--- config.mk ---
export PLATFORM = asap7
export DESIGN_NAME = root_calc_arbiter
export DESIGN_NICKNAME = d
export VERILOG_FILES = /design/src/rtl/root_calc_arbiter.sv
export SDC_FILE = /design/constraint.sdc
export NUM_CORES = 1
export LEC_CHECK = 0
export CAP_MARGIN = 20
export CORE_MARGIN = 1
export CORE_UTILIZATION = 45
export CORNER = TC
export CTS_BUF_LIST = BUFx8_ASAP7_75t_R
export DETAILED_ROUTE_END_ITERATION = 8
export DONT_BUFFER_PORTS = 1
export HOLD_SLACK_MARGIN = 2.0
export PLACE_DENSITY = 0.61
export SLEW_MARGIN = 20
export SYNTH_ARGS = -nofsm -noshare
export SYNTH_HDL_FRONTEND = slang
export SYNTH_SLANG_ARGS = --single-unit
--- constraint.sdc ---
# times in ps, capacitances in fF
create_clock -name CLK -period 585 [get_ports CLK]
set_input_delay 87.75 -clock CLK [delete_from_list [all_inputs] [get_ports CLK]]
set_output_delay 87.75 -clock CLK [all_outputs]
set_load 0.5 [all_outputs]
--- src/rtl/root_calc_arbiter.sv ---
// root_calc_arbiter: round-robin front end that shares one RES = (A - 3*B) - TEMP
// datapath among NREQ requesters. At most one operation is in flight at a time.
// Build option ROOT_ARB_SAT_EN: wide signed arithmetic, with negative results
// clamped to zero. When it is undefined, every step wraps modulo 2^DW.
module root_calc_arbiter #(
   parameter int unsigned NREQ     = 4,
   parameter int unsigned DW       = 8,
   parameter int unsigned TEMP_RST = 21,
   localparam int unsigned IW      = $clog2(NREQ)
) (
   input  logic               CLK,
   input  logic               RST,
   input  logic [NREQ-1:0]    REQ_VALID,
   input  logic [NREQ*DW-1:0] REQ_A,
   input  logic [NREQ*DW-1:0] REQ_B,
   output logic [NREQ-1:0]    REQ_READY,
   output logic               RES_VALID,
   input  logic               RES_READY,
   output logic [DW-1:0]      RES_DATA,
   output logic [IW-1:0]      RES_ID,
   input  logic               CFG_WE,
   input  logic [DW-1:0]      CFG_TEMP,
   output logic               BUSY
);

   typedef enum logic [1:0] {
      IDLE = 2'd0,
      CALC = 2'd1,
      OUT  = 2'd2
   } state_t;

   state_t          state_q, state_d;
   logic [IW-1:0]   rr_q, rr_d;
   logic [DW-1:0]   temp_q, temp_d;
   logic [DW-1:0]   a_q, a_d;
   logic [DW-1:0]   b_q, b_d;
   logic [DW-1:0]   tsnap_q, tsnap_d;
   logic [IW-1:0]   id_q, id_d;
   logic [DW-1:0]   res_data_q, res_data_d;
   logic [IW-1:0]   res_id_q, res_id_d;
   logic            res_valid_q, res_valid_d;
   logic            busy_q, busy_d;

   logic            grant_found;
   logic [IW-1:0]   grant_idx;
   logic [IW-1:0]   scan_idx;
   logic [DW-1:0]   calc_res;

   // Pick the first valid requester at or after the round-robin pointer, wrapping.
   always_comb begin
      grant_found = 1'b0;
      grant_idx   = '0;
      scan_idx    = '0;
      for (int unsigned k = 0; k < NREQ; k++) begin
         scan_idx = IW'((32'(rr_q) + k) % NREQ);
         if (!grant_found && REQ_VALID[scan_idx]) begin
            grant_found = 1'b1;
            grant_idx   = scan_idx;
         end
      end
   end

`ifdef ROOT_ARB_SAT_EN
   localparam int unsigned XW = DW + 3;
   logic [XW-1:0] wide;

   // Signed wide result; the sign bit selects the clamp to zero.
   always_comb begin
      wide     = XW'(a_q) - (XW'(b_q) << 1) - XW'(b_q) - XW'(tsnap_q);
      calc_res = wide[XW-1] ? '0 : wide[DW-1:0];
   end
`else
   logic [DW-1:0] b3;

   // Modulo 2^DW at every step: 3*B wraps before the subtractions.
   always_comb begin
      b3       = (b_q << 1) + b_q;
      calc_res = a_q - b3 - tsnap_q;
   end
`endif

   // Grant strobe is combinational and only offered in IDLE.
   always_comb begin
      REQ_READY = '0;
      if (!RST && state_q == IDLE && grant_found) begin
         REQ_READY[grant_idx] = 1'b1;
      end
   end

   // Next-state and register-update logic.
   always_comb begin
      state_d     = state_q;
      rr_d        = rr_q;
      temp_d      = temp_q;
      a_d         = a_q;
      b_d         = b_q;
      tsnap_d     = tsnap_q;
      id_d        = id_q;
      res_data_d  = res_data_q;
      res_id_d    = res_id_q;
      res_valid_d = res_valid_q;

      if (CFG_WE) begin
         temp_d = CFG_TEMP;
      end

      case (state_q)
         IDLE: begin
            if (grant_found) begin
               a_d     = REQ_A[32'(grant_idx) * DW +: DW];
               b_d     = REQ_B[32'(grant_idx) * DW +: DW];
               tsnap_d = temp_q;
               id_d    = grant_idx;
               state_d = CALC;
            end
         end
         CALC: begin
            res_data_d  = calc_res;
            res_id_d    = id_q;
            res_valid_d = 1'b1;
            state_d     = OUT;
         end
         OUT: begin
            if (RES_READY) begin
               res_valid_d = 1'b0;
               rr_d        = IW'((32'(id_q) + 32'd1) % NREQ);
               state_d     = IDLE;
            end
         end
         default: begin
            state_d = IDLE;
         end
      endcase

      busy_d = (state_d != IDLE);
   end

   // State and datapath registers; reset drops any in-flight operation.
   always_ff @(posedge CLK) begin
      if (RST) begin
         state_q     <= IDLE;
         rr_q        <= '0;
         temp_q      <= DW'(TEMP_RST);
         a_q         <= '0;
         b_q         <= '0;
         tsnap_q     <= '0;
         id_q        <= '0;
         res_data_q  <= '0;
         res_id_q    <= '0;
         res_valid_q <= 1'b0;
         busy_q      <= 1'b0;
      end else begin
         state_q     <= state_d;
         rr_q        <= rr_d;
         temp_q      <= temp_d;
         a_q         <= a_d;
         b_q         <= b_d;
         tsnap_q     <= tsnap_d;
         id_q        <= id_d;
         res_data_q  <= res_data_d;
         res_id_q    <= res_id_d;
         res_valid_q <= res_valid_d;
         busy_q      <= busy_d;
      end
   end

   assign RES_VALID = res_valid_q;
   assign RES_DATA  = res_data_q;
   assign RES_ID    = res_id_q;
   assign BUSY      = busy_q;

endmodule

==> results of run 1 <==
[through the flow]
step | hold WS, ps | power [uW] | cells
floorplan | 61.3 | 332 | 363
global placement | 66.6 | 347 | 421
detailed placement | 67.0 | 349 | 421
CTS | 29.7 | 412 | 429
global route | 30.2 | 425 | 429
finish | 30.8 | 409 | 429
[where the power goes]
| group | internal, uW | leakage, uW | switching, uW |
|---|---|---|---|
| Sequential | 123 | 0.0113 | 9.46 |
| Clock | 31.1 | 0.00140 | 33.9 |
| Combinational | 116 | 0.0233 | 95.4 |
| Total | 270 | 0.0360 | 139 |
[sequential cells by signal, summed over array words and instances (netlist names)]
signal	flops
RES_DATA	8
a_q	8
b_q	8
temp_q	8
tsnap_q	8
RES_ID	2
id_q	2
rr_q	2
state_q	2
BUSY	1
RES_VALID	1
[cell usage after synthesis, types with 3 or more instances]
cell type	number	area [um2]
OR3x1	3	0.262
AO221x1	19	2.77
XOR2x2	6	0.962
OR2x2	5	0.437
NAND2x1	38	3.32
INVx1	48	2.10
DFFHQNx1	50	14.6
OA211x2	31	3.62
NOR2x1	6	0.525
OA21x2	36	3.67
BUFx3	4	0.350
AND3x1	3	0.262
BUFx2	16	1.17
AO21x1	16	1.40
AND2x2	36	3.15
XNOR2x2	13	2.08
FAx1	13	2.65
AOI21x1	5	0.583
[layer usage]
metal	vias up	track usage	part of all wire	wire length, um
M1	1180	-	-	-
M2	1645	0.168	0.40	360
M3	165	0.138	0.44	396
M4	46	0.0338	0.093	83
M5	0	0.0319	0.062	56
M6	0	0	0	0
M7	-	0	0	0
[cells in the final DEF (no fill, tap or decap), types with 13 or more instances in the layout]
cell	count
OA211x2	31
AO221x1	19
FAx1	13
NAND2x1	38
OA21x2	36
INVx1	49
AND2x2	36
XNOR2x2	13
DFFHQNx1	50
AO21x1	16
[logic make-up after synthesis]
kind of cell    after synthesis
compound gates              116
simple gates                 94
buf+inv                      69
flops                        50
xor+xnor                     19
fa+ha+maj                    15
[final cells by class]
cell class              instances  area, um2  area share
multi-input cells             244       27.6       0.576
flip-flops and latches         50       14.6       0.304
well taps                      74       2.16      0.0450
inverters                      48       2.10      0.0437
clock buffers                   5      0.875      0.0182
repair buffers                  5      0.437     0.00911
clock inverters                 3      0.204     0.00425
[worst max path at each step]
stage,start,endpoint,cells past startpoint,slack (ps)
global placement,b_q[1],RES_DATA[7],9,161
floorplan,b_q[0],RES_DATA[7],12,172
global route,rr_q[1],REQ_READY[3],6,115
finish,rr_q[1],REQ_READY[3],6,133
CTS,rr_q[1],REQ_READY[3],6,133
detailed placement,b_q[3],RES_DATA[7],9,152
==> flow_summary.ini, run 1 <==
[placement]
hpwl_um = 706
place_ws_ps = 152
place_area_um2 = 46.9
port_buffers = 0
gp_congestion = 0.555

[setup_path]
crit_chain = INVx1 > AO21x1 > AO221x1 > BUFx3 > NOR2x1 > AND2x2
crit_buf_inv = 2
start_kind = flip-flop
crit_family = simple AND/OR/NAND/NOR gates
r2r-end = RES_DATA[7]
cp-end-kind = output port
r2r_slack_ps = 154
reg2reg_from = b_q[3]
crit_required_ps = 497
cpPeakStageDelay_ps = 75
path_class = flip-flop to output port
path_max_fanout = 19
arrival_ps = 364
rr_worst_depth = 9
cp_slowest_cell = DFFHQNx1

[sta]
fmax_mhz = 2210
slew_viol_final = 0
setup_ws_ps = 133
rsz0062_at_grt = false
fin_crit_sh = 0.772
max-slew-margin-rel = 0.376
setup_viol = 0
fin_skew_ps = 2.62
setup_tns_ps = 0
finalHoldViolations = 0
layout_min_cycle_time_ps = 452
tightest_slew_ps = 200

[synth]
synthesis.area_um2 = 46.0
yosysUniqueCellTypes = 30
yosysSeqAreaShare = 0.317
syn_nets = 456
postSynthAreaPerCell_um2 = 0.127
ys_ff_latch = 50
async_flop_share = 0
synth-simple-area-share = 0.182
synth_ff_type = DFFHQNx1
synth_fa_ha_area_frac = 0.0634
synth_xor_area_frac = 0.0663
syn-instance-count = 363
ys.warnings.count = 1
synth-compound-area-share = 0.289
synth_comb_area_leader = compound AO/OA/AOI/OAI gates

[routing]
vias = 3036
avgViaCountPerCell = 7.08
drtIter0Drc = 95
final_antenna_net_count = 0
drc = 0
drt-pass1-iter-count = 4
wl_um = 897
wire_per_inst_um = 2.09

[global_routing]
first_global_vias = 3012
grt-ovfl-total = 0
grt_pass1_wl_um = 1440
grt_max_degree = 44
grtUsageTotal = 0.0755

[clock_tree]
cts_root_buffer = BUFx8
ctsHoldBuffers = 0
cts_setup_buffers = 0
cts.clk_slew.worst_paths_ps = 18
ctsResizeCount = 0
h-tree-depth = 2
clkSinkCount = 50
cts_tree = built
numCtsBuffers = 5
clock_latency_ps = 49
cts_buffer_depth = 2

[layout]
drive_gt1_frac = 0.403
antenna_cells = 0
final_util = 0.478
n_fill_cell = 534
final_net_count = 447
area_growth_pct = 4.38
finalInstanceArea_um2 = 48.0

[min_path]
min_path_type = primary input to flip-flop
holdPathStages = 1
hold_start = RST
worstHoldEndpoint = state_q[1]

[job]
maxCapViolCount = 0

[run_status]
status = completed

[pwr]
vdd.ir_drop.worst_mv = 3.11
leakage_uw = 0.0360
powerDensity_mw_per_mm2 = 8520

[floorplan]
dieArea_um2 = 147
rows = 37
ios = 96
die_w_um = 12.1
die_y_um = 12.1
initial_core_util = 0.458
core_region_area_um2 = 100
Power figures use the tool's default switching activity.
==> inputs of run 2 (changes only) <==
- clock period: 585 -> 420 ps (I/O delays scaled with it)
==> run 2 against run 1 <==
- clock skew up 0.77 ps
- register-to-register slack worse by 140 ps
- wire length down 1.1%
- critical endpoint is now RES_DATA[7]
==> flow_summary.ini, run 2 (synthesis results as in run 1) <==
[run_status]
status = completed

[routing]
final_antenna_net_count = 0
wl_um = 887
wire_per_inst_um = 2.00
route.m3.wl_um = 394
drt-pass1-iter-count = 3
wl_m4_um = 87
wl_m2_um = 355
vias = 3089
avgViaCountPerCell = 6.97
drc = 0
drtIter0Drc = 77

[clock_tree]
cts_buffer_depth = 2
ctsHoldBuffers = 0
h-tree-depth = 2
ctsResizeCount = 0
cts_tree = built
numCtsBuffers = 5
clock_latency_ps = 50
cts.clk_slew.worst_paths_ps = 19
clkSinkCount = 50
cts_root_buffer = BUFx8

[setup_path]
cp-end-kind = flip-flop
reg2reg_from = b_q[6]
start_kind = flip-flop
path_max_fanout = 3
r2r-end = RES_DATA[7]
arrival_ps = 440
cp-endpoint = RES_DATA[7]
r2r_slack_ps = 18
path_class = flip-flop to flip-flop
startpoint = b_q[6]
crit_required_ps = 458
rr_worst_depth = 9

[global_routing]
first_global_vias = 3038
grt_pass1_wl_um = 1410
grtUsageTotal = 0.0740
grt-ovfl-total = 0
grt_max_degree = 44

[sta]
fin_crit_sh = 0.958
fmax_mhz = 2490
setup_tns_ps = 0
rsz0062_at_grt = false
tightest_slew_ps = 154
max-slew-margin-rel = 0.517
setup_viol = 0
fin_skew_ps = 3.39
layout_min_cycle_time_ps = 402
finalHoldViolations = 0
slew_viol_final = 0

[layout]
final_common_cell = DFFHQNx1
drive_gt1_frac = 0.428
layout_common_cells = DFFHQNx1, INVx1, NAND2x1, AND2x2, OA21x2
final_net_count = 461
final_util = 0.491
n_fill_cell = 497
antenna_cells = 0
area_growth_pct = 7.13

[pwr]
clkPwrFrac = 0.158
power_switching_uw = 202
sw_frac_of_total = 0.338
seqPwrFrac = 0.308
leakage_uw = 0.0378
p_comb_frac = 0.534
power.internal_uw = 395
vdd.ir_drop.worst_mv = 4.20
powerDensity_mw_per_mm2 = 12100

[min_path]
holdPathStages = 1
hold_start = RST
min_path_type = primary input to flip-flop

[floorplan]
rows = 37
ios = 96
initial_core_util = 0.458
die_y_um = 12.1
core_region_area_um2 = 100
dieArea_um2 = 147
die_w_um = 12.1

[placement]
port_buffers = 0
gp_congestion = 0.564
hpwl_um = 708

[job]
maxCapViolCount = 0
==> run 2: cell count changes in the layout (fill, tap and decap cells not counted), sizes merged <==
cell	change
BUF	+14
==> run 2: power by group through the flow <==
stage / logic (uW) / registers [uW] / clock network (uW)
after CTS: 319 / 184 / 95.4
after global routing: 335 / 185 / 99.2
final: 319 / 184 / 94.3
after floorplan: 275 / 188 / 0
after detailed placement: 314 / 189 / 0
after global placement: 310 / 189 / 0
==> run 2: layout make-up <==
class	count	area, um2	area share
multi-input cells	244	27.6	0.561
flip-flops and latches	50	14.6	0.296
well taps	74	2.16	0.0438
inverters	48	2.10	0.0426
repair buffers	19	1.66	0.0337
clock buffers	5	0.875	0.0178
clock inverters	3	0.248	0.00503
==> run 2: how the worst min path moves through the flow <==
| stage | end |
|---|---|
| after floorplan | state_q[1] |
| after global placement | state_q[1] |
| after detailed placement | state_q[1] |
| after CTS | state_q[1] |
| after global routing | state_q[1] |
| final | state_q[1] |
==> run 2: layer usage <==
metal  up-vias  part of all wire  global-route usage
M1        1208                 -                   -
M2        1657              0.40               0.163
M3         175              0.44               0.141
M4          49             0.098              0.0346
M5           0             0.055              0.0243
M6           0                 0                   0
M7           -                 0                   0
==> run 2: repair_timing <==
item / 4_1_cts / 5_1_grt
setup buffers: 2 / 1
pin swaps: 2 / 3
setup endpoints to repair: 1 / 1
==> run 2: metrics by stage <==
step                cells  setup WS (ps)  cell area [um2]  power [uW]  hold WS (ps)
finish                443           17.7             49.3         597          5.82
floorplan             363           7.13             46.0         463          58.7
CTS                   442           15.0             49.2         598          5.98
global route          443           2.66             49.3         619          4.24
global placement      432           5.04             47.9         499          60.3
detailed placement    432          -5.67             47.9         503          60.4
==> run 2: worst max-delay path: stages, from the launching register on <==
cell and delay [ps]:
DFFHQNx1 69, FAx1 54, INVx1 18, FAx1 84
NOR2x1 31, AO21x1 27, AO221x1 29, OA211x2 38
XNOR2x2 28, AOI21x1 11
==> inputs of run 3 (changes only) <==
- ABC_CLOCK_PERIOD_IN_PS: not set -> 420
- CELL_PAD_IN_SITES_DETAIL_PLACEMENT: not set -> 1
- CELL_PAD_IN_SITES_GLOBAL_PLACEMENT: not set -> 2
- CORE_UTILIZATION: 45 -> 40
- PLACE_DENSITY: 0.61 -> 0.81
==> run 3 against run 2 <==
- combinational power is essentially flat
- sequential power hardly changed
- register-to-register slack better by 4 ps
- count of clock-buffer cells in the layout is the same
- hold slack improved by 1.2 ps
- cell count up 0.90%
- power decreased by 0.12%
==> flow_summary.ini, run 3 (synthesis results as in run 1) <==
[min_path]
min_path_type = primary input to flip-flop
hold_start = RST
worstHoldEndpoint = state_q[1]
holdPathStages = 1

[layout]
n_fill_cell = 708
multiInputGateArea_um2 = 27.6
final_util = 0.438
area_growth_pct = 7.26
final_net_count = 461
final_common_cell = DFFHQNx1
antenna_cells = 0
drive_gt1_frac = 0.428
ff_latch_area_um2 = 14.6
layout_common_cells = DFFHQNx1, INVx1, NAND2x1, AND2x2, OA21x2

[pwr]
powerDensity_mw_per_mm2 = 12100
leakage_uw = 0.0376
power.total_uw = 596
vdd.ir_drop.worst_mv = 5.04

[global_routing]
grt_max_degree = 44
grt-ovfl-total = 0
grtUsageTotal = 0.0718
first_global_vias = 3208
grt_pass1_wl_um = 1510

[floorplan]
rows = 39
initial_core_util = 0.408
die_y_um = 12.7
die_w_um = 12.7
dieArea_um2 = 162
ios = 96
core_region_area_um2 = 113

[clock_tree]
numCtsBuffers = 5
ctsResizeCount = 0
cts_root_buffer = BUFx8
cts.clk_slew.worst_paths_ps = 18
clkSinkCount = 50
cts_buffer_depth = 2
ctsHoldBuffers = 0
cts_tree = built
h-tree-depth = 2
clock_latency_ps = 50

[routing]
avgViaCountPerCell = 6.97
drt-pass1-iter-count = 4
route.m3.wl_um = 455
vias = 3114
final_antenna_net_count = 0
wl_m4_um = 84
wl_um = 968
drc = 0
wl_m2_um = 377
wire_per_inst_um = 2.17
drtIter0Drc = 44

[setup_path]
reg2reg_from = b_q[1]
rr_worst_depth = 10
start_kind = flip-flop
path_class = flip-flop to flip-flop
arrival_ps = 436
path_max_fanout = 2
r2r-end = RES_DATA[7]
crit_required_ps = 458
r2r_slack_ps = 22
cp-end-kind = flip-flop

[sta]
rsz0062_at_grt = false
fin_skew_ps = 3.03
setup_ws_ps = 22.0
tightest_slew_ps = 167
fin_crit_sh = 0.948
setup_viol = 0
slew_viol_final = 0
max-slew-margin-rel = 0.477
finalHoldViolations = 0
setup_tns_ps = 0
holdWs_ps = 7.06
fmax_mhz = 2510
layout_min_cycle_time_ps = 398

[job]
maxCapViolCount = 0

[placement]
place_ws_ps = -11.5
gp_congestion = 0.546
port_buffers = 0
hpwl_um = 773

[run_status]
status = completed
## run 3: cell types whose count changed in the layout (fill, tap and decap cells not counted)
cell	delta
INVx2	+2
INVx3	-1
INVx5	-1
## run 3: worst max-delay path, stage by stage (launching register included)
cell,delay [ps]
DFFHQNx1,56
INVx1,20
FAx1,65
FAx1,59
BUFx3,27
FAx1,29
MAJx2,33
AO221x1,23
OA211x2,27
XNOR2x2,35
AOI21x1,11
## run 3: layout make-up
type,instances,area share
multi-input cells,244,0.560
flip-flops and latches,50,0.296
clock buffers,5,0.0177
repair buffers,19,0.0337
well taps,78,0.0461
inverters,48,0.0426
clock inverters,3,0.00384
## run 3: metal layers
layer	up-vias	share of wire	global-route usage
M6	0	0	0
M5	0	0.053	0.0242
M3	167	0.47	0.144
M2	1686	0.39	0.154
M1	1208	-	-
M7	-	0	0
M4	53	0.087	0.0288
## run 3: how the worst max path moves through the flow
stage,startpoint,endpoint,slack [ps],cells past startpoint
3_3_place_gp,b_q[2],RES_DATA[7],-2,9
3_5_place_dp,b_q[2],RES_DATA[7],-11,9
5_1_grt,b_q[3],RES_DATA[7],2,9
4_1_cts,b_q[2],RES_DATA[7],5,10
2_1_floorplan,b_q[0],RES_DATA[7],7,12
6_report,b_q[1],RES_DATA[7],22,10
## run 3: power breakdown
| group | internal [uW] | leakage [uW] | total, uW | switching, uW |
|---|---|---|---|---|
| combinational | 182 | 0.0250 | 322 | 140 |
| clock | 43.0 | 0.00137 | 90.1 | 47.1 |
| sequential | 172 | 0.0113 | 184 | 12.3 |
| total | 397 | 0.0376 | 596 | 199 |
## run 3: metrics by stage
stage | std cells | area, um2
2_1_floorplan | 363 | 46.0
3_3_place_gp | 437 | 48.1
3_5_place_dp | 437 | 48.1
4_1_cts | 447 | 49.3
5_1_grt | 447 | 49.3
6_report | 447 | 49.3
## run 3: repair_timing
item / in CTS / in global routing
pin swaps: 2 / 2
setup endpoints to repair: 2 / 2
setup buffers: 2 / 0
